**src/rtl/fifo_wr_arbiter_pkg.sv**
```systemverilog
// Shared types and the round-robin search used by the FIFO write-port arbiter.
// The search is written for the largest supported requester count and trimmed by callers.
package fifo_arb_pkg;

  localparam int MAX_REQ   = 8;
  localparam int MAX_ID_W  = 3;
  localparam int DEF_N_REQ = 4;
  localparam int ID_W      = $clog2(DEF_N_REQ);

  typedef enum logic {IDLE, OWN} arb_state_e;

  typedef struct packed {
    logic                found;
    logic [MAX_ID_W-1:0] idx;
  } rr_pick_t;

  // Walks k = n..1 so the smallest offset from last (highest priority) is written last.
  // The wrap is a subtract rather than a mask so non-power-of-two counts stay in range.
  function automatic rr_pick_t rr_pick(input logic [MAX_REQ-1:0]  valid,
                                       input logic [MAX_ID_W-1:0] last,
                                       input int                  n);
    rr_pick_t            r;
    int                  cand;
    logic [MAX_ID_W-1:0] ci;
    r.found = 1'b0;
    r.idx   = '0;
    for (int k = MAX_REQ; k >= 1; k--) begin
      if (k <= n) begin
        cand = int'(last) + k;
        if (cand >= n) cand = cand - n;
        ci = MAX_ID_W'(cand);
        if (valid[ci]) begin
          r.found = 1'b1;
          r.idx   = ci;
        end
      end
    end
    return r;
  endfunction

endpackage

```
**src/rtl/fifo_wr_arbiter_if.sv**
```systemverilog
// Requester and FIFO write-side signals of the arbiter, bundled with master/slave views.
// Handshake: a requester beat transfers in a cycle where req_valid[i] & req_ready[i] at the
// rising edge; req_valid may not depend on req_ready, and req_ready is at most one-hot.
interface fifo_wr_arbiter_if #(
  parameter int N_REQ      = 4,
  parameter int FIFO_WIDTH = 16
);
  logic [N_REQ-1:0]            req_valid;
  logic [N_REQ*FIFO_WIDTH-1:0] req_data;
  logic [N_REQ-1:0]            req_ready;
  logic                        fifo_wr_en;
  logic [FIFO_WIDTH-1:0]       fifo_data_in;
  logic                        fifo_full;
  logic                        fifo_almostfull;
  logic                        fifo_wr_ack;
  logic                        fifo_overflow;

  modport master (
    input  req_valid, req_data, fifo_full, fifo_almostfull, fifo_wr_ack, fifo_overflow,
    output req_ready, fifo_wr_en, fifo_data_in
  );

  modport slave (
    output req_valid, req_data, fifo_full, fifo_almostfull, fifo_wr_ack, fifo_overflow,
    input  req_ready, fifo_wr_en, fifo_data_in
  );
endinterface

```
**src/rtl/fifo_wr_arbiter_rr_core.sv**
```systemverilog
// Combinational round-robin pick: first valid requester after `last`, wrapping at N_REQ.
module rr_arbiter_core
  import fifo_arb_pkg::*;
#(
  parameter int N_REQ = 4,
  parameter int IW    = $clog2(N_REQ)
) (
  input  logic [N_REQ-1:0] valid,
  input  logic [IW-1:0]    last,
  output logic             found,
  output logic [IW-1:0]    grant
);

  logic [MAX_REQ-1:0]  valid_ext;
  logic [MAX_ID_W-1:0] last_ext;
  rr_pick_t            pick;

  always_comb begin
    valid_ext = MAX_REQ'(valid);
    last_ext  = MAX_ID_W'(last);
    pick      = rr_pick(valid_ext, last_ext, N_REQ);
    found     = pick.found;
    grant     = IW'(pick.idx);
  end

endmodule

```
**src/rtl/fifo_wr_arbiter.sv**
```systemverilog
// Round-robin, burst-limited sharing of one FIFO write port with registered write outputs,
// full/almost-full throttling and sticky wr_ack / overflow protocol checkers.
module fifo_wr_arbiter
  import fifo_arb_pkg::*;
#(
  parameter int N_REQ      = 4,
  parameter int FIFO_WIDTH = 16,
  parameter int MAX_BURST  = 4
) (
  input  logic                     clk,
  input  logic                     rst,
  input  logic                     en,
  fifo_wr_arbiter_if.master        bus,
  output logic [$clog2(N_REQ)-1:0] owner_id,
  output logic                     busy,
  output logic                     ack_err,
  output logic                     ovf_err
);

  localparam int IW   = $clog2(N_REQ);
  localparam int BC_W = $clog2(MAX_BURST + 1);

  arb_state_e            state, state_n;
  logic [BC_W-1:0]       beat_cnt, beat_n;
  logic [IW-1:0]         owner_q, owner_n;
  logic [IW-1:0]         rr_last, rr_n;
  logic [IW-1:0]         acc_idx;
  logic [IW-1:0]         win;
  logic                  win_found;
  logic                  can_accept;
  logic                  arb_needed;
  logic                  accept;
  logic [N_REQ-1:0]      ready_n;
  logic [FIFO_WIDTH-1:0] sel_data;
  logic                  wr_en_q;
  logic [FIFO_WIDTH-1:0] data_q;
  logic                  wr_en_d;
  logic                  ack_err_q;
  logic                  ovf_err_q;

  rr_arbiter_core #(.N_REQ(N_REQ), .IW(IW)) u_rr (
    .valid (bus.req_valid),
    .last  (rr_last),
    .found (win_found),
    .grant (win)
  );

  // The registered write still in flight counts against almost-full; without one, the
  // last free slot may be taken.
  assign can_accept = en & ~bus.fifo_full & ~(wr_en_q & bus.fifo_almostfull);
  assign arb_needed = (state == IDLE) || !bus.req_valid[owner_q] ||
                      (beat_cnt == BC_W'(MAX_BURST));

  always_comb begin
    state_n = state;
    beat_n  = beat_cnt;
    owner_n = owner_q;
    rr_n    = rr_last;
    ready_n = '0;
    accept  = 1'b0;
    acc_idx = owner_q;
    if (!en) begin
      state_n = IDLE;
    end else if (arb_needed) begin
      if (win_found && can_accept) begin
        ready_n[win] = 1'b1;
        accept       = 1'b1;
        acc_idx      = win;
        owner_n      = win;
        rr_n         = win;
        beat_n       = BC_W'(1);
        state_n      = OWN;
      end else begin
        state_n = IDLE;
      end
    end else if (can_accept) begin
      ready_n[owner_q] = 1'b1;
      accept           = 1'b1;
      beat_n           = beat_cnt + 1'b1;
    end
  end

  always_comb begin
    sel_data = '0;
    for (int i = 0; i < N_REQ; i++) begin
      if (acc_idx == IW'(i)) sel_data = bus.req_data[i*FIFO_WIDTH +: FIFO_WIDTH];
    end
  end

  always_ff @(posedge clk or posedge rst) begin
    if (rst) state <= IDLE;
    else     state <= state_n;
  end

  always_ff @(posedge clk or posedge rst) begin
    if (rst) begin
      beat_cnt  <= '0;
      owner_q   <= '0;
      rr_last   <= IW'(N_REQ - 1);
      wr_en_q   <= 1'b0;
      data_q    <= '0;
      wr_en_d   <= 1'b0;
      ack_err_q <= 1'b0;
      ovf_err_q <= 1'b0;
    end else begin
      beat_cnt <= beat_n;
      owner_q  <= owner_n;
      rr_last  <= rr_n;
      wr_en_q  <= accept;
      if (accept) data_q <= sel_data;
      // The FIFO acknowledges one cycle after it sees the strobe.
      wr_en_d  <= wr_en_q;
      if (bus.fifo_wr_ack != wr_en_d) ack_err_q <= 1'b1;
      if (bus.fifo_overflow)          ovf_err_q <= 1'b1;
    end
  end

  assign bus.req_ready    = ready_n;
  assign bus.fifo_wr_en   = wr_en_q;
  assign bus.fifo_data_in = data_q;
  assign owner_id         = owner_q;
  assign busy             = (state == OWN);
  assign ack_err          = ack_err_q;
  assign ovf_err          = ovf_err_q;

endmodule

```
**src/flat_wrapper.sv**
```systemverilog
// flat-port wrapper written by rule: the top's interface ports become plain ports
module fifo_wr_arbiter_flat import fifo_arb_pkg::*;
#(
  parameter int N_REQ      = 4,
  parameter int FIFO_WIDTH = 16,
  parameter int MAX_BURST  = 4
)
  (clk, rst, en, owner_id, busy, ack_err, ovf_err, bus_req_valid, bus_req_data, bus_fifo_full, bus_fifo_almostfull, bus_fifo_wr_ack, bus_fifo_overflow, bus_req_ready, bus_fifo_wr_en, bus_fifo_data_in);
  fifo_wr_arbiter_if #(.N_REQ(N_REQ), .FIFO_WIDTH(FIFO_WIDTH)) bus_i ();
  input  logic clk;
  input  logic rst;
  input  logic en;
  output logic [$clog2(N_REQ)-1:0] owner_id;
  output logic busy;
  output logic ack_err;
  output logic ovf_err;
  input wire logic [$bits(bus_i.req_valid)-1:0] bus_req_valid;
  input wire logic [$bits(bus_i.req_data)-1:0] bus_req_data;
  input wire logic [$bits(bus_i.fifo_full)-1:0] bus_fifo_full;
  input wire logic [$bits(bus_i.fifo_almostfull)-1:0] bus_fifo_almostfull;
  input wire logic [$bits(bus_i.fifo_wr_ack)-1:0] bus_fifo_wr_ack;
  input wire logic [$bits(bus_i.fifo_overflow)-1:0] bus_fifo_overflow;
  output wire logic [$bits(bus_i.req_ready)-1:0] bus_req_ready;
  output wire logic [$bits(bus_i.fifo_wr_en)-1:0] bus_fifo_wr_en;
  output wire logic [$bits(bus_i.fifo_data_in)-1:0] bus_fifo_data_in;
  assign bus_i.req_valid = bus_req_valid;
  assign bus_i.req_data = bus_req_data;
  assign bus_i.fifo_full = bus_fifo_full;
  assign bus_i.fifo_almostfull = bus_fifo_almostfull;
  assign bus_i.fifo_wr_ack = bus_fifo_wr_ack;
  assign bus_i.fifo_overflow = bus_fifo_overflow;
  assign bus_req_ready = bus_i.req_ready;
  assign bus_fifo_wr_en = bus_i.fifo_wr_en;
  assign bus_fifo_data_in = bus_i.fifo_data_in;
  fifo_wr_arbiter #(.N_REQ(N_REQ), .FIFO_WIDTH(FIFO_WIDTH), .MAX_BURST(MAX_BURST)) u_core (.clk(clk), .rst(rst), .en(en), .bus(bus_i), .owner_id(owner_id), .busy(busy), .ack_err(ack_err), .ovf_err(ovf_err));
endmodule
```
**config.mk**
```make
export PLATFORM = ihp-sg13g2
export DESIGN_NAME = fifo_wr_arbiter_flat
export DESIGN_NICKNAME = d
export VERILOG_FILES = /design/src/rtl/fifo_wr_arbiter_pkg.sv /design/src/rtl/fifo_wr_arbiter_if.sv /design/src/rtl/fifo_wr_arbiter_rr_core.sv /design/src/rtl/fifo_wr_arbiter.sv /design/src/flat_wrapper.sv
export SDC_FILE = /design/constraint.sdc
export NUM_CORES = 1
export LEC_CHECK = 0
export BUFFER_PORTS_ARGS = -buffer_cell sg13g2_buf_4
export CAP_MARGIN = 20
export CORE_MARGIN = 20
export CORE_UTILIZATION = 30
export CTS_CLUSTER_DIAMETER = 40
export DETAILED_ROUTE_END_ITERATION = 10
export PLACE_DENSITY_LB_ADDON = 0.05
export SYNTH_ARGS = -nofsm -noshare
export SYNTH_HDL_FRONTEND = slang
export SYNTH_SLANG_ARGS = --single-unit
```
**constraint.sdc**
```tcl
create_clock -name clk -period 1.9 [get_ports clk]
set_clock_uncertainty 0.15 [all_clocks]
set_input_delay 0.19 -clock clk [delete_from_list [all_inputs] [get_ports clk]]
set_output_delay 0.19 -clock clk [all_outputs]
set_load 0.1 [all_outputs]
```
**ihp-sg13g2_excerpts/config.mk**
```make
# Some lines of ihp-sg13g2/config.mk
# The design's config.mk overrides what is set with ?=.
export DONT_USE_CELLS += \
sg13g2_lgcp_1 \
sg13g2_sighold \
sg13g2_slgcp_1 \
sg13g2_dfrbp_2
export IO_PLACER_V ?= Metal2
export IO_PLACER_H ?= Metal3
export MIN_ROUTING_LAYER    ?= Metal2
export MAX_ROUTING_LAYER    ?= Metal5
```
**ihp-sg13g2_excerpts/tech.lef**
```lef
# Some lines of ihp-sg13g2/lef/sg13g2_tech.lef
LAYER Metal2
  TYPE ROUTING ;
  DIRECTION VERTICAL ;
  PITCH 0.48 ;
  WIDTH 0.20 ;
END Metal2
LAYER Metal3
  TYPE ROUTING ;
  DIRECTION HORIZONTAL ;
  PITCH 0.42 ;
  WIDTH 0.20 ;
END Metal3
LAYER Metal4
  TYPE ROUTING ;
  DIRECTION VERTICAL ;
  PITCH 0.48 ;
  WIDTH 0.20 ;
END Metal4
LAYER Metal5
  TYPE ROUTING ;
  DIRECTION HORIZONTAL ;
  PITCH 0.42 ;
  WIDTH 0.20 ;
END Metal5
# Some lines of ihp-sg13g2/lef/sg13g2_stdcell.lef
SITE CoreSite
  CLASS CORE ;
  SIZE 0.48 BY 3.78 ;
END CoreSite
```
**ihp-sg13g2_excerpts/setRC.tcl**
```tcl
# Some lines of ihp-sg13g2/setRC.tcl
# Resistance in kohm and capacitance in pF, per um of wire. Final timing uses extracted values instead.
set_layer_rc -layer Metal2 -resistance 2.53519E-03 -capacitance 1.69121E-04
set_layer_rc -layer Metal3 -resistance 1.54329E-03 -capacitance 1.82832E-04
set_layer_rc -layer Metal4 -resistance 6.31424E-04 -capacitance 1.66454E-04
set_layer_rc -layer Metal5 -resistance 6.84051E-04 -capacitance 8.57431E-05
set_wire_rc -signal -resistance 2.07259E-03 -capacitance 1.73072E-04
set_wire_rc -clock -resistance 2.48603E-03 -capacitance 1.44812E-04
```
**ihp-sg13g2_excerpts/cells.lib**
```liberty
/* An excerpt, not the whole library; the values are those that the flow read. It holds, for a
   selection of cell families, the type with the most total area after synthesis (run 1). It also
   covers part of the worst setup path after layout (run 1). Delay tables are given for some arcs of
   that path. Of an arc's conditions, only those that set its delay on the path are kept. Other
   cells, attributes and tables are omitted. */
/* ihp-sg13g2/lib/sg13g2_stdcell_typ_1p20V_25C.lib */
library (sg13g2_stdcell_typ_1p20V_25C) {
  delay_model : table_lookup;
  capacitive_load_unit (1,pf);
  leakage_power_unit : "1pW";
  time_unit : "1ns";
  voltage_unit : "1V";
  nom_temperature : 25;
  nom_voltage : 1.2;
  operating_conditions (sg13g2_stdcell_typ_1p20V_25C) {
    process : 1;
    temperature : 25;
    voltage : 1.2;
  }
  lu_table_template (TIMING_DELAY_7x7ds1) {
    variable_1 : input_net_transition;
    variable_2 : total_output_net_capacitance;
  }
  cell (sg13g2_a21oi_1) {
    area : 9.072;
    cell_leakage_power : 114.477;
    pin (Y) {
      direction : "output";
      function : "!((A1*A2)+B1)";
    }
    pin (A1) {
      direction : "input";
      capacitance : 0.00301392;
    }
    pin (A2) {
      direction : "input";
      capacitance : 0.00304949;
    }
    pin (B1) {
      direction : "input";
      capacitance : 0.00287829;
    }
  }
  cell (sg13g2_a22oi_1) {
    area : 10.8486;
    pin (Y) {
      direction : "output";
      function : "!((A1*A2)+(B1*B2))";
      timing () {
        related_pin : "A2";
        timing_sense : negative_unate;
        timing_type : combinational;
        when : "(A1 * B1)";
        cell_fall (TIMING_DELAY_7x7ds1) {
          index_1 ("0.0186, 0.0966, 0.174, 0.3294, 0.6408, 1.263, 2.5074");
          index_2 ("0.001, 0.0234, 0.039, 0.0648, 0.108, 0.18, 0.3");
          values ( \
            "0.0483823, 0.143352, 0.207556, 0.313234, 0.489833, 0.783476, 1.27286", \
            "0.0785711, 0.180684, 0.24529, 0.35105, 0.527692, 0.821877, 1.31111", \
            "0.0991092, 0.213344, 0.280313, 0.387183, 0.563914, 0.857796, 1.34772", \
            "0.128457, 0.267354, 0.341973, 0.455268, 0.635353, 0.929886, 1.41931", \
            "0.169431, 0.35269, 0.443231, 0.572798, 0.768603, 1.07312, 1.56514", \
            "0.22376, 0.479604, 0.596449, 0.759849, 0.99071, 1.33081, 1.84813", \
            "0.296955, 0.653392, 0.818748, 1.03711, 1.3335, 1.7479, 2.33821" \
          );
        }
      }
    }
    pin (A1) {
      direction : "input";
      capacitance : 0.00310361;
    }
    pin (A2) {
      direction : "input";
      capacitance : 0.00309569;
    }
    pin (B1) {
      direction : "input";
      capacitance : 0.00303787;
    }
    pin (B2) {
      direction : "input";
      capacitance : 0.00301539;
    }
  }
  cell (sg13g2_and4_2) {
    area : 16.3296;
    pin (X) {
      direction : "output";
      function : "(A*B*C*D)";
      timing () {
        related_pin : "A";
        timing_sense : positive_unate;
        timing_type : combinational;
        cell_rise (TIMING_DELAY_7x7ds1) {
          index_1 ("0.0186, 0.0966, 0.174, 0.3294, 0.6408, 1.263, 2.5074");
          index_2 ("0.001, 0.0468, 0.078, 0.1296, 0.216, 0.36, 0.6");
          values ( \
            "0.14227, 0.241777, 0.28901, 0.363027, 0.483532, 0.683175, 1.01573", \
            "0.174226, 0.273951, 0.321487, 0.395438, 0.516409, 0.717071, 1.04849", \
            "0.202519, 0.303009, 0.350588, 0.424863, 0.54581, 0.745874, 1.07851", \
            "0.246947, 0.350296, 0.398105, 0.472495, 0.593498, 0.793834, 1.12605", \
            "0.312647, 0.424253, 0.472528, 0.545647, 0.667243, 0.867597, 1.19993", \
            "0.405162, 0.530017, 0.580158, 0.654325, 0.773821, 0.972674, 1.30435", \
            "0.534839, 0.684228, 0.736955, 0.815581, 0.936277, 1.13238, 1.46315" \
          );
        }
      }
    }
    pin (A) {
      direction : "input";
      capacitance : 0.00237367;
    }
    pin (B) {
      direction : "input";
      capacitance : 0.00249258;
    }
    pin (C) {
      direction : "input";
      capacitance : 0.00249039;
    }
    pin (D) {
      direction : "input";
      capacitance : 0.0024971;
    }
  }
  cell (sg13g2_dfrbpq_1) {
    area : 48.9888;
    cell_leakage_power : 510.516;
    pin (Q) {
      direction : "output";
      function : "IQ";
    }
    pin (CLK) {
      direction : "input";
      capacitance : 0.00276968;
    }
    pin (D) {
      direction : "input";
      capacitance : 0.00141962;
    }
    pin (RESET_B) {
      direction : "input";
      capacitance : 0.00508666;
    }
    ff (IQ,IQN) {
      clear : "RESET_B'";
      clocked_on : "CLK";
      next_state : "D";
    }
  }
  cell (sg13g2_mux2_1) {
    area : 18.144;
    pin (X) {
      direction : "output";
      function : "(!S*A0)+(S*A1)";
      timing () {
        related_pin : "S";
        timing_sense : negative_unate;
        timing_type : combinational;
        when : "(A0 * !A1)";
        cell_rise (TIMING_DELAY_7x7ds1) {
          index_1 ("0.0186, 0.0966, 0.174, 0.3294, 0.6408, 1.263, 2.5074");
          index_2 ("0.001, 0.0234, 0.039, 0.0648, 0.108, 0.18, 0.3");
          values ( \
            "0.115562, 0.184804, 0.228487, 0.300162, 0.420002, 0.619189, 0.950864", \
            "0.148863, 0.218209, 0.261906, 0.333675, 0.453421, 0.652689, 0.984593", \
            "0.169573, 0.238893, 0.282511, 0.354227, 0.473924, 0.673092, 1.00505", \
            "0.198968, 0.268352, 0.312032, 0.383808, 0.503451, 0.702602, 1.03451", \
            "0.239616, 0.309238, 0.352924, 0.424786, 0.544443, 0.743686, 1.07545", \
            "0.291374, 0.361519, 0.405289, 0.477068, 0.596893, 0.796155, 1.12786", \
            "0.354329, 0.426147, 0.46997, 0.541779, 0.661602, 0.861093, 1.19323" \
          );
        }
      }
    }
    pin (A0) {
      direction : "input";
      capacitance : 0.00278055;
    }
    pin (A1) {
      direction : "input";
      capacitance : 0.00288461;
    }
    pin (S) {
      direction : "input";
      capacitance : 0.00505031;
    }
  }
  cell (sg13g2_mux4_1) {
    area : 38.1024;
    cell_leakage_power : 464.975;
    pin (X) {
      direction : "output";
      function : "(A0*(!S0*!S1))+(A1*(S0*!S1))+(A2*(!S0*S1))+(A3*(S0*S1))";
    }
    pin (A0) {
      direction : "input";
      capacitance : 0.0027824;
    }
    pin (A1) {
      direction : "input";
      capacitance : 0.00275974;
    }
    pin (A2) {
      direction : "input";
      capacitance : 0.00278105;
    }
    pin (A3) {
      direction : "input";
      capacitance : 0.00284281;
    }
    pin (S0) {
      direction : "input";
      capacitance : 0.00824878;
    }
    pin (S1) {
      direction : "input";
      capacitance : 0.00501805;
    }
  }
}
```
# ---- Word-level counts from Yosys, hierarchy flattened
# Cells that the tools add are included.
dict set report op_classes {
  n_addsub 9
  n_eq_ne 7
  reduce_logical 10
  n_bitwise 6
  magnitude_cmp 12
  mux 42
}
# cell count
set ops {}
lappend ops {{16-bit two-way mux} 4}
lappend ops {{4-bit two-way mux} 8}
lappend ops {{3-bit two-way mux} 7}
lappend ops {{3-bit by 4-bit less-than comparator with 1-bit output, second input constant} 4}
lappend ops {{1-bit two-way mux} 13}
lappend ops {{1-bit binary-select mux with 3-bit select} 4}
lappend ops {{3-bit subtractor, second input constant} 4}
lappend ops {{3-bit >= comparator, second input constant} 3}
lappend ops {{2-bit by 2-bit adder with 3-bit output, second input constant} 2}
lappend ops {{2-bit by 3-bit less-than comparator with 1-bit output, second input constant} 2}
lappend ops {{2-bit two-way mux} 3}
lappend ops {{3-bit AND reduction} 2}
lappend ops {{2-bit by 3-bit adder with 4-bit output, second input constant} 1}
lappend ops {{1-bit demux with 2-bit select} 2}
lappend ops {{2-bit equality test, second input constant} 2}
lappend ops {{2-bit by 1-bit >= comparator with 1-bit output, second input constant} 2}
lappend ops {{4-bit by 3-bit >= comparator with 1-bit output, second input constant} 1}
lappend ops {{2-bit by 1-bit adder with 3-bit output, second input constant} 1}
lappend ops {{3-bit by 1-bit adder with 3-bit output, second input constant} 1}
lappend ops {{1-bit AND} 3}
lappend ops {{3-bit equality test, second input constant} 1}
lappend ops {{1-bit logical AND} 3}
lappend ops {{1-bit inverter} 3}
lappend ops {{1-bit binary-select mux with 2-bit select} 1}
lappend ops {{8 further kinds} 9}
dict set report totals {
  in_bits 75
  ff_bits 28
  word_cells 95
  out_inout_bits 26
}

# ---- Depth between registers and ports, before layout
# Gate-level depths: netlist (run 1).
dict set report logic_depth {
  depth_word 18
  ltp_mapped 9
  ltp_nobuf 7
}

# ---- By module
# From an unflattened synthesis (run 1), not the netlist that was laid out.
dict set report hier_totals {
  cells_unflattened 187
  hier_area_um2 3126.7
}
# mod area_each_um2 cells_each instances seq_area_each_um2
set by_module_without_submodules {}
lappend by_module_without_submodules {fifo_wr_arbiter 2990.7 173 1 1371.7}
lappend by_module_without_submodules {rr_arbiter_core 136.0 14 1 0.0}

# ---- Worst setup path after synthesis (run 1)
# Ideal clock, no wire load.
dict set report synth_timing {
  path_kind {register -> output}
  start {register u_core.owner_q[1] (netlist: u_core.owner_id[1])}
  end {output port bus_req_ready[3]}
  required_time_ps 1560
  path_stages_with_launch 10
  n_path_buf 3
  slack_ps -542
  arrival_ps 2102
  cell_sequence {dfrbpq_1 > buf_8 > mux2_1 > a22oi_1 > buf_2 > o21ai_1 > buf_4 > nor2_2 > inv_1 > o21ai_1}
}
dict set report synth_via {
  elab_chain_len 7
  elab_cells_between_ends 13
  cone_classes {2 x order compare; 7 x mux; 4 x reduce/logical}
}
# item line_no
set synth_lines {}
lappend synth_lines {{start, declared} fifo_wr_arbiter.sv:25} ;# logic [IW-1:0] owner_q, owner_n;
lappend synth_lines {{start signal, assigned} fifo_wr_arbiter.sv:107} ;# owner_q <= owner_n;
lappend synth_lines {{2-bit by 3-bit less-than comparator with 1-bit output (implied by the code), or another cell as far along} fifo_wr_arbiter.sv:77} ;# ready_n[owner_q] = 1'b1;
lappend synth_lines {{1-bit logical AND (implied by the code) / 1-bit two-way mux (equally long branches)} {fifo_wr_arbiter.sv:77, fifo_wr_arbiter.sv:51}}
lappend synth_lines {{1-bit two-way mux (implied by the code) / 1-bit zero test (equally long branches)} {fifo_wr_arbiter.sv:77, fifo_wr_arbiter.sv:51}}
lappend synth_lines {{1-bit demux with 2-bit select / 1-bit logical OR (equally long branches)} {fifo_wr_arbiter.sv:77, fifo_wr_arbiter.sv:51}}
lappend synth_lines {{4-bit two-way mux / 1-bit logical OR (equally long branches)} {fifo_wr_arbiter.sv:76, fifo_wr_arbiter.sv:51}}
lappend synth_lines {{4-bit two-way mux (*)} fifo_wr_arbiter.sv:64} ;# end else if (arb_needed) begin
lappend synth_lines {{4-bit two-way mux (*)} fifo_wr_arbiter.sv:62} ;# if (!en) begin
lappend synth_lines {{end, declared} flat_wrapper.sv:23} ;# output wire logic [$bits(bus_i.req_ready)-1:0] bus_req_ready;
# Mark *: on every way between the ends. The rest lies on a longest branch, timed or not. The select of a mux whose other input is x is not followed.

# ---- Final worst setup path (run 1)
dict set report layout_timing {
  start {register u_core.owner_q[1] (netlist: u_core.owner_id[1])}
  end {output port bus_req_ready[2]}
}
# Same word-level chain as after synthesis.

# ---- Cells and area after synthesis (run 1), for the excerpt's cell types
# cell count total_area_um2
set synth_cell_usage {}
lappend synth_cell_usage {dfrbpq_1 28 1371.7}
lappend synth_cell_usage {mux4_1 28 1066.9}
lappend synth_cell_usage {a21oi_1 22 199.6}
lappend synth_cell_usage {a22oi_1 17 184.4}
lappend synth_cell_usage {mux2_1 8 145.2}
lappend synth_cell_usage {{other types (24)} 121 1061.4}
lappend synth_cell_usage {{all cells} 224 4029.1}

# ---- Slew, load and delay along the final worst setup path (run 1)
# With extracted wires. A load is pins plus wire; the timer also models wire resistance, so a delay can differ from the table's value at that load.
dict set report layout_path_start {
  path_kind {register -> output}
  launch_clock_arrival_ns 0.1997
}
# cell pins edge_in_out wire_delay_in_ns input_transition_ns fanout load_cap_pF cell_delay_ns t_out_ns
set layout_path_arcs {}
lappend layout_path_arcs {dfrbpq_2 CLK->Q rise->fall 0.0000 0.0552 4 0.0220 0.2129 0.4126}
lappend layout_path_arcs {mux2_1 S->X fall->rise 0.0002 0.0462 1 0.0072 0.1465 0.5593}
lappend layout_path_arcs {a22oi_1 A2->Y rise->fall 0.0001 0.0464 3 0.0106 0.1008 0.6601}
lappend layout_path_arcs {buf_1 A->X fall->fall 0.0001 0.0847 1 0.0062 0.0936 0.7538}
lappend layout_path_arcs {nor2_2 A->Y fall->rise 0.0000 0.0304 3 0.0111 0.0736 0.8274}
lappend layout_path_arcs {and4_2 A->X rise->rise 0.0001 0.0664 4 0.0271 0.2183 1.0459}
lappend layout_path_arcs {nand2_1 B->Y rise->fall 0.0006 0.0882 1 0.0038 0.0700 1.1165}
lappend layout_path_arcs {o21ai_1 A1->Y fall->rise 0.0000 0.0542 1 0.0104 0.1462 1.2627}
lappend layout_path_arcs {buf_8 A->X rise->rise 0.0001 0.1518 1 0.1034 0.1516 1.4144}
dict set report layout_path_end {
  arrival_ns 1.4162
  required_time_ns 1.5600
  slack_ns 0.1438
}

==> results of run 1 <==
## layer usage
layer	wire, um	global-route usage [%]
Metal5	0	0
Metal4	33	0
Metal3	4840	9.83
Metal2	5740	15.0
## worst max-delay path by stage
| stage | slack [ns] | to | from | depth (start not counted) |
|---|---|---|---|---|
| CTS | 0.02 | bus_req_ready[1] | u_core.owner_id[1]$_DFF_PP0_ | 7 |
| detailed placement | 0.20 | u_core.bus.fifo_data_in[10]$_DFFE_PP0P_ | u_core.owner_id[1]$_DFF_PP0_ | 7 |
| floorplan | -0.34 | bus_req_ready[3] | u_core.owner_id[1]$_DFF_PP0_ | 9 |
| global route | 0.005 | bus_req_ready[3] | u_core.owner_id[1]$_DFF_PP0_ | 8 |
| global placement | 0.23 | u_core.bus.fifo_data_in[10]$_DFFE_PP0P_ | u_core.owner_id[1]$_DFF_PP0_ | 7 |
| finish | 0.14 | bus_req_ready[2] | u_core.owner_id[1]$_DFF_PP0_ | 8 |
## metrics by stage
step	TNS, ns	area (um^2)	hold slack (ns)	instances
2_1_floorplan	-0.635	4040	0.145	224
3_3_place_gp	0	5540	0.0694	335
3_5_place_dp	0	5540	0.0715	335
4_1_cts	0	5640	0.0140	343
5_1_grt	0	5690	0.0139	348
6_report	0	5690	0.0218	348
## sequential cells by signal, summed over array words and instances (netlist names)
signal / flops
u_core.ack_err: 1
u_core.beat_cnt: 3
u_core.bus.fifo_data_in: 16
u_core.bus.fifo_wr_en: 1
u_core.busy: 1
u_core.ovf_err: 1
u_core.owner_id: 2
u_core.rr_last: 2
u_core.wr_en_d: 1
## synthesized netlist by cell type (4+ instances only)
| cell | instances |
|---|---|
| inv_1 | 24 |
| and3_1 | 4 |
| nor2_1 | 5 |
| a21o_1 | 5 |
| mux2_1 | 8 |
| a21oi_1 | 22 |
| buf_1 | 12 |
| mux4_1 | 28 |
| dfrbpq_1 | 28 |
| a22oi_1 | 17 |
| nand2b_1 | 5 |
| nor3_1 | 7 |
| buf_2 | 4 |
| nand2_1 | 24 |
| o21ai_1 | 5 |
## timing repair
action	in CTS	in global routing
hold endpoints to repair	0	0
setup buffers	0	5
endpoints found under the setup margin	0	4
resized for setup	0	2
## kinds of logic after synthesis
logic type,count (synthesis)
mux,36
buf+inv,43
simple gates,64
compound gates,52
flops,28
xor+xnor,1
## placed cells by master (no fill, tap or decap), types with 4 or more instances in the layout
| cell type | n |
|---|---|
| a21oi_1 | 22 |
| o21ai_1 | 5 |
| dfrbpq_1 | 25 |
| nor3_1 | 7 |
| nor2_1 | 5 |
| nand2b_1 | 5 |
| a22oi_1 | 17 |
| inv_1 | 24 |
| buf_1 | 34 |
| nand2_1 | 23 |
| mux4_1 | 28 |
| buf_4 | 106 |
| and3_1 | 4 |
| a21o_1 | 5 |
| mux2_1 | 8 |
## final cells by class
type | count | area, um^2
clock buffers | 8 | 94.3
inverters | 24 | 131
fillers | 775 | 6990
flip-flops and latches | 28 | 1380
repair buffers | 135 | 1730
multi-input cells | 153 | 2360
## critical path, stage by stage, from the launching register on
cell and delay, ns:
dfrbpq_2 0.21, mux2_1 0.15, a22oi_1 0.10, buf_1 0.09, nor2_2 0.07, and4_2 0.22, nand2_1 0.07, o21ai_1 0.15
buf_8 0.15
## power by group through the flow
| stage | Clock, mW | Combinational [mW] | Sequential (mW) |
|---|---|---|---|
| final | 0.245 | 2.23 | 1.16 |
| after global routing | 0.277 | 2.36 | 1.18 |
| after CTS | 0.255 | 2.22 | 1.18 |
| after detailed placement | 0 | 2.22 | 1.19 |
| after global placement | 0 | 2.22 | 1.19 |
| after floorplan | 0 | 1.14 | 1.73 |
==> results.toml, run 1 <==
[worst_setup_path]
crit_arrival_ns = 1.42
r2r-start = "u_core.owner_id[1]$_DFF_PP0_"
r2r_slack_ns = 0.27
crit_fanout = 4
r2r_end = "u_core.bus.fifo_data_in[10]$_DFFE_PP0P_"
worstSetupPathType = "register to output pin"
ff2ff_path_depth = 8
worst_ep_required_time_ns = 1.56
endpoint_kind = "output pin"
cp-start-kind = "register"

[route]
drt_wl_total_um = 10600
via_count = 2061
drt-vias-per-instance = 5.92
dr.pass1.iters = 4
drt-wirelength-per-cell_um = 30.5
drc = 0
ant_nets = 0
drt_iter0_drc = 84

[synthesis]
synth_seq_cells = 28
synthFlopType = "dfrbpq_1"
synth.top_cell.area_share_pct = 34.0
synth_comb_area_leader = "multiplexers"
syn_area_mm2 = 0.00403
synth_cells = 224
synth_xor_area_share_pct = 0.360
yosysWarnings = 1
yosysSeqAreaShare_pct = 34.0
synthMuxAreaShare_pct = 30.1
ys_types = 29
avgSynthCellArea_um2 = 18.0
synth_area_leaders = "dfrbpq_1, mux4_1, a21oi_1, a22oi_1, nand2_1"
synth_compound_area_share_pct = 13.3
synth.net_count = 299
yosysTopAreaCell = "dfrbpq_1"
synth_simple_gate_area_share_pct = 14.6

[sta]
hold_violations = 0
drv_fanout = 0
relSlewSlack_pct = 86.1
maxSlewViolCount = 0
worst_slew_pin_slew_ns = 0.349
finalCriticalPeriod_ns = 1.76
finalWorstSetupSlack_ns = 0.144
rsz0062_at_grt = "no"
max_freq_mhz = 569
post-route-period-util_pct = 92.4
finalSetupViolCount = 0

[clocking]
clk_latency_ns = 0.20
cts_max_path_buffers = 2
cts_sinks = 28
numCtsBuffers = 5
cts_root_buf = "buf_4"
hold_buffers = 0
cts_tree = "done"
h-tree-depth = 2
clk_pin_slew_ns = 0.06

[power]
clock_power_share_pct = 6.7
comb_power_share_pct = 61.3
power_mw = 3.63
p_sw_share_pct = 40.1
p_switching_mw = 1.46
vdd_drop_max_uv = 7660
leakage_nw = 476
intPower_mw = 2.18
p_per_area_mw_per_mm2 = 638
seqPwrFrac_pct = 32.0

[floorplanning]
dieHeight_um = 156
io_pins = 101
core_area_mm2 = 0.0127
die_w_um = 156
tapCellCount = 0
start_util_pct = 31.8
rows = 29
die-area_mm2 = 0.0243

[cells_and_area]
syn2layout_area_growth_pct = 41.2
final_nets = 422
antenna_cells = 0
utilization_pct = 44.9
drive_gt1_share_pct = 33.9

[worst_hold_path]
min_path_cells = 2
whs_endpoint = "u_core.ovf_err$_DFFE_PP0P_"
min-delay-start = "bus_fifo_overflow"
hold_path.class = "primary input to register"

[placement]
port_buffers = 100
dp_hpwl_um = 9090
place.gp.congestion = 0.546
place_ws_ns = 0.200

[flow_run]
maxCapViolCount = 0

[global_route]
antenna_found_initial = 0
grt_pass1_vias = 2377
grtUsageTotal_pct = 6.06
grt_max_degree = 9
grt_overflow_total = 0
grt_pass1_wl_um = 16400

[run_status]
outcome = "finished clean"
(Power assumes the default switching activity.)
==> run 2, diff against run 1 <==
--- a/config.mk
+++ b/config.mk
@@ -9,6 +9,7 @@
 export CAP_MARGIN = 20
 export CORE_MARGIN = 20
 export CORE_UTILIZATION = 30
+export CTS_BUF_LIST = sg13g2_buf_4
 export CTS_CLUSTER_DIAMETER = 40
 export DETAILED_ROUTE_END_ITERATION = 10
 export PLACE_DENSITY_LB_ADDON = 0.05
==> run 2 against run 1 <==
Compared with the run above:
- critical path type unchanged
- wire length decreased by 0.23%
- register-to-register slack about the same
- sequential share of layout area about the same
- largest power group unchanged
==> results.toml, run 2 (synthesis results as in run 1) <==
[power]
leakage_nw = 476
p_sw_share_pct = 40.3
clock_power_share_pct = 6.5
comb_power_share_pct = 61.5
p_per_area_mw_per_mm2 = 637
vdd_drop_max_uv = 7670
seqPwrFrac_pct = 32.1
p_switching_mw = 1.46
power_mw = 3.62
intPower_mw = 2.16

[clocking]
cts_root_buf = "buf_4"
numCtsBuffers = 5
clk_pin_slew_ns = 0.06
cts_max_path_buffers = 2
cts_sinks = 28
cts_tree = "done"
h-tree-depth = 2
clk_latency_ns = 0.20

[sta]
max_freq_mhz = 569
post-route-period-util_pct = 92.4
hold_violations = 0
finalCriticalPeriod_ns = 1.76
relSlewSlack_pct = 86.1
rsz0062_at_grt = "no"
finalSetupViolCount = 0
worst_slew_pin_slew_ns = 0.349
drv_fanout = 0
maxSlewViolCount = 0

[route]
drt-vias-per-instance = 5.91
wl_metal3_um = 4840
via_count = 2058
drc = 0
ant_nets = 0
dr.pass1.iters = 4
top_layer_used = "Metal4"
drt_iter0_drc = 70
wl_metal2_um = 5720
drt-wirelength-per-cell_um = 30.4
metal4_length_um = 32
drt_wl_total_um = 10600

[worst_setup_path]
cp_num_buf_inv = 2
cpPeakStageDelay_ns = 0.22
cpMaxStageDelayCell = "and4_2"
endpoint_kind = "output pin"
crit_start = "u_core.owner_id[1]$_DFF_PP0_"
path_delay_family = "simple AND/OR/NAND/NOR gates"
cp-start-kind = "register"
ff2ff_path_depth = 8
crit_arrival_ns = 1.42
r2r_slack_ns = 0.27
crit_end = "bus_req_ready[2]"
r2r_end = "u_core.bus.fifo_data_in[10]$_DFFE_PP0P_"
worstSetupPathType = "register to output pin"
worst_ep_required_time_ns = 1.56
crit_fanout = 4
crit_chain = "mux2_1 -> a22oi_1 -> buf_1 -> nor2_2 -> and4_2 -> nand2_1 -> o21ai_1 -> buf_8"
r2r-start = "u_core.owner_id[1]$_DFF_PP0_"
cp_num_cells = 8

[global_route]
grt_overflow_total = 0
grt_pass1_wl_um = 16400
antenna_found_initial = 0
grt_max_degree = 9
grt_pass1_vias = 2372
grtUsageTotal_pct = 6.04

[floorplanning]
tapCellCount = 0
die_w_um = 156
io_pins = 101
start_util_pct = 31.8
rows = 29
die-area_mm2 = 0.0243
dieHeight_um = 156
core_area_mm2 = 0.0127

[placement]
dp_hpwl_um = 9090
place_area_mm2 = 0.00554
place.gp.congestion = 0.546
port_buffers = 100

[flow_run]
maxCapViolCount = 0

[cells_and_area]
final_nets = 422
syn2layout_area_growth_pct = 41.1
antenna_cells = 0
mostFrequentLayoutCells = "buf_4, buf_1, mux4_1, inv_1, dfrbpq_1"
fillers = 776
largest_reg_flops = 16
design_area_mm2 = 0.00569
drive_gt1_share_pct = 33.9
final_common_cell = "buf_4"

[worst_hold_path]
hold_path.class = "primary input to register"
min_path_cells = 2

[run_status]
outcome = "finished clean"
==> run 2: timing repair <==
| action | in CTS | in global routing |
|---|---|---|
| gates resized for setup | 0 | 2 |
| hold buffers | 0 | 0 |
| setup buffers | 0 | 5 |
| hold endpoints to repair | 0 | 0 |
| setup endpoints to repair | 0 | 4 |
==> run 2: final cells by class <==
cell class	count	area, um^2	area share [%]
timing repair buffer	135	1730	30.5
inverter	24	131	2.30
multi-input combinational	153	2360	41.4
clock buffer	5	72.6	1.28
clock inverter	3	16.3	0.287
sequential	28	1380	24.2
==> run 2: metal layers <==
metal	vias to the layer above	track usage (%)
Metal4	0	0
Metal1	1129	-
Metal2	918	14.9
Metal3	11	9.83
Metal5	-	0
==> run 2: power groups by stage <==
stage	Clock, mW	Sequential, mW	Combinational (mW)
finish	0.234	1.16	2.23
floorplan	0	1.73	1.14
global route	0.265	1.18	2.36
detailed placement	0	1.19	2.22
global placement	0	1.19	2.22
CTS	0.243	1.18	2.22
==> run 2: stage by stage <==
stage | TNS (ns) | setup slack [ns] | hold WS (ns) | utilization [%] | std cells
CTS | 0 | 0.0182 | 0.0134 | 44.4 | 343
floorplan | -0.635 | -0.338 | 0.145 | - | 224
detailed placement | 0 | 0.200 | 0.0715 | 43.7 | 335
global placement | 0 | 0.227 | 0.0694 | 43.7 | 335
global route | 0 | 0.00550 | 0.0133 | 44.8 | 348
finish | 0 | 0.144 | 0.0213 | 44.8 | 348
==> run 2: worst reg2reg max path, delay by kind of cell (launching register included) <==
kind                   cells  stage delay (ns)
AO/OA/AOI/OAI              4             0.51
buffers and inverters      2             0.27
flip-flops                 1             0.21
multiplexers               2             0.35
==> run 2: how the worst min path moves through the flow <==
stage,startpoint,end,slack [ns]
after floorplan,bus_fifo_overflow,u_core.ovf_err$_DFFE_PP0P_,0.15
after global placement,u_core.bus.fifo_wr_en$_DFF_PP0_,u_core.wr_en_d$_DFF_PP0_,0.07
after detailed placement,u_core.bus.fifo_wr_en$_DFF_PP0_,u_core.wr_en_d$_DFF_PP0_,0.07
after CTS,bus_fifo_overflow,u_core.ovf_err$_DFFE_PP0P_,0.01
after global routing,en,u_core.busy$_DFFE_PP0P_,0.01
final,bus_fifo_overflow,u_core.ovf_err$_DFFE_PP0P_,0.02
==> run 3, diff against run 2 <==
--- a/config.mk
+++ b/config.mk
@@ -7,12 +7,14 @@
 export LEC_CHECK = 0
 export BUFFER_PORTS_ARGS = -buffer_cell sg13g2_buf_4
 export CAP_MARGIN = 20
-export CORE_MARGIN = 20
+export CORE_MARGIN = 35
 export CORE_UTILIZATION = 30
 export CTS_BUF_LIST = sg13g2_buf_4
 export CTS_CLUSTER_DIAMETER = 40
 export DETAILED_ROUTE_END_ITERATION = 10
+export GPL_TIMING_DRIVEN = 0
 export PLACE_DENSITY_LB_ADDON = 0.05
+export SLEW_MARGIN = 20
 export SYNTH_ARGS = -nofsm -noshare
 export SYNTH_HDL_FRONTEND = slang
 export SYNTH_SLANG_ARGS = --single-unit
==> run 3 against run 2 <==
Compared with the run above:
- final area up 4.0%
- global-route usage down 0.77 points
- via count up 8.8%
- highest routed layer unchanged
==> results.toml, run 3 (synthesis results as in run 1) <==
[run_status]
outcome = "finished clean"

[worst_hold_path]
min-delay-start = "bus_fifo_overflow"
min_path_cells = 2
hold_path.class = "primary input to register"
whs_endpoint = "u_core.ovf_err$_DFFE_PP0P_"

[worst_setup_path]
worst_ep_required_time_ns = 1.56
cp_num_buf_inv = 4
cp_common_cell = "o21ai_1"
crit_fanout = 8
worstSetupPathType = "register to output pin"
r2r_slack_ns = 0.12
cp-start-kind = "register"
path_delay_family = "compound AO/OA/AOI/OAI gates"
cpPeakStageDelay_ns = 0.23
crit_chain = "mux2_1 -> a22oi_1 -> o21ai_1 -> buf_4 -> buf_16 -> nor2_2 -> inv_1 -> o21ai_1 -> buf_8"
r2r-start = "u_core.owner_id[1]$_DFF_PP0_"
r2r_end = "u_core.bus.fifo_data_in[10]$_DFFE_PP0P_"
cpMaxStageDelayCell = "dfrbpq_2"
crit_arrival_ns = 1.48
endpoint_kind = "output pin"
ff2ff_path_depth = 11

[global_route]
grt_pass1_vias = 2430
grt_max_degree = 9
grt_overflow_total = 0
antenna_found_initial = 0
grtUsageTotal_pct = 5.28
grt_pass1_wl_um = 19300

[cells_and_area]
drive_gt1_share_pct = 34.9
mostFrequentLayoutCells = "buf_4, buf_1, mux4_1, inv_1, dfrbpq_1"
largest_reg_flops = 16
antenna_cells = 0
final_common_cell = "buf_4"
syn2layout_area_growth_pct = 46.7
final_nets = 441

[sta]
relSlewSlack_pct = 87.3
worst_slew_pin_slew_ns = 0.318
finalCriticalPeriod_ns = 1.82
finalSetupTns_ns = 0
maxSlewViolCount = 0
hold_violations = 0
rsz0062_at_grt = "yes"
max_freq_mhz = 551
drv_fanout = 0
post-route-period-util_pct = 95.6
finalSetupViolCount = 0

[clocking]
cts_root_buf = "buf_4"
hold_buffers = 0
cts_sinks = 28
clk_latency_ns = 0.21
h-tree-depth = 2
clk_pin_slew_ns = 0.06
numCtsBuffers = 5
cts_tree = "done"
cts_max_path_buffers = 2

[route]
metal4_length_um = 537
wl_metal3_um = 6350
drc = 0
drt_wl_total_um = 13900
drt_iter0_drc = 79
ant_nets = 0
wl_metal2_um = 7050
drt-vias-per-instance = 6.10
dr.pass1.iters = 4
drt-wirelength-per-cell_um = 38.0
via_count = 2239

[floorplanning]
die_w_um = 186
core_area_mm2 = 0.0127
dieHeight_um = 186
start_util_pct = 31.8
rows = 29
tapCellCount = 0
die-area_mm2 = 0.0346
io_pins = 101

[placement]
place.gp.congestion = 0.561
dp_hpwl_um = 11900
port_buffers = 100

[power]
leakage_nw = 461
p_per_area_mw_per_mm2 = 637
vdd_drop_max_uv = 5070
power_mw = 3.77

[flow_run]
maxCapViolCount = 0
[run 3: changes by cell type in the layout (fill, tap and decap cells not counted), sizes merged]
cell,change
buf,+19
[run 3: how the worst max path moves through the flow]
stage | from | end | slack [ns] | cells after the start
detailed placement | u_core.owner_id[1]$_DFF_PP0_ | bus_req_ready[3] | 0.001 | 11
floorplan | u_core.owner_id[1]$_DFF_PP0_ | bus_req_ready[3] | -0.34 | 9
CTS | u_core.owner_id[1]$_DFF_PP0_ | bus_req_ready[3] | -0.01 | 11
finish | u_core.owner_id[1]$_DFF_PP0_ | bus_req_ready[3] | 0.08 | 9
global placement | u_core.owner_id[1]$_DFF_PP0_ | bus_req_ready[2] | 0.06 | 9
global route | u_core.owner_id[1]$_DFF_PP0_ | bus_req_ready[3] | -0.04 | 9
[run 3: cell type report]
| type | count | area (um^2) |
|---|---|---|
| Buffer | 17 | 145 |
| Clock buffer | 5 | 72.6 |
| Clock inverter | 3 | 16.3 |
| Fill cell | 787 | 6770 |
| Inverter | 24 | 131 |
| Multi-Input combinational cell | 153 | 2370 |
| Sequential cell | 28 | 1380 |
| Timing Repair Buffer | 137 | 1800 |
[run 3: where the power goes]
group / switching (mW) / total, mW / internal, mW
combinational: 1.30 / 2.35 / 1.05
sequential: 0.104 / 1.17 / 1.06
clock: 0.144 / 0.248 / 0.103
total: 1.55 / 3.77 / 2.22
[run 3: repair_timing]
item	in CTS	in global routing
gates resized for setup	9	8
pin swaps	4	7
setup endpoints to repair	4	13
hold endpoints to repair	0	0
cloned	0	0
setup buffers	6	11
[run 3: stage by stage]
step	util (%)	instances	hold slack, ns	instance area, um^2	setup WS, ns
floorplan	-	224	0.145	4040	-0.338
global placement	43.3	324	0.0695	5490	0.0552
detailed placement	44.4	344	0.0700	5640	0.00111
CTS	45.8	358	0.0106	5810	-0.0118
global route	46.6	367	0.00211	5910	-0.0369
finish	46.6	367	0.0129	5910	0.0836
[run 3: per-layer routing]
| metal | track usage [%] | up-vias | part of all wire, % |
|---|---|---|---|
| Metal5 | 0 | - | 0 |
| Metal1 | - | 1169 | - |
| Metal3 | 8.65 | 36 | 46 |
| Metal4 | 0 | 0 | 3.9 |
| Metal2 | 12.9 | 1034 | 51 |
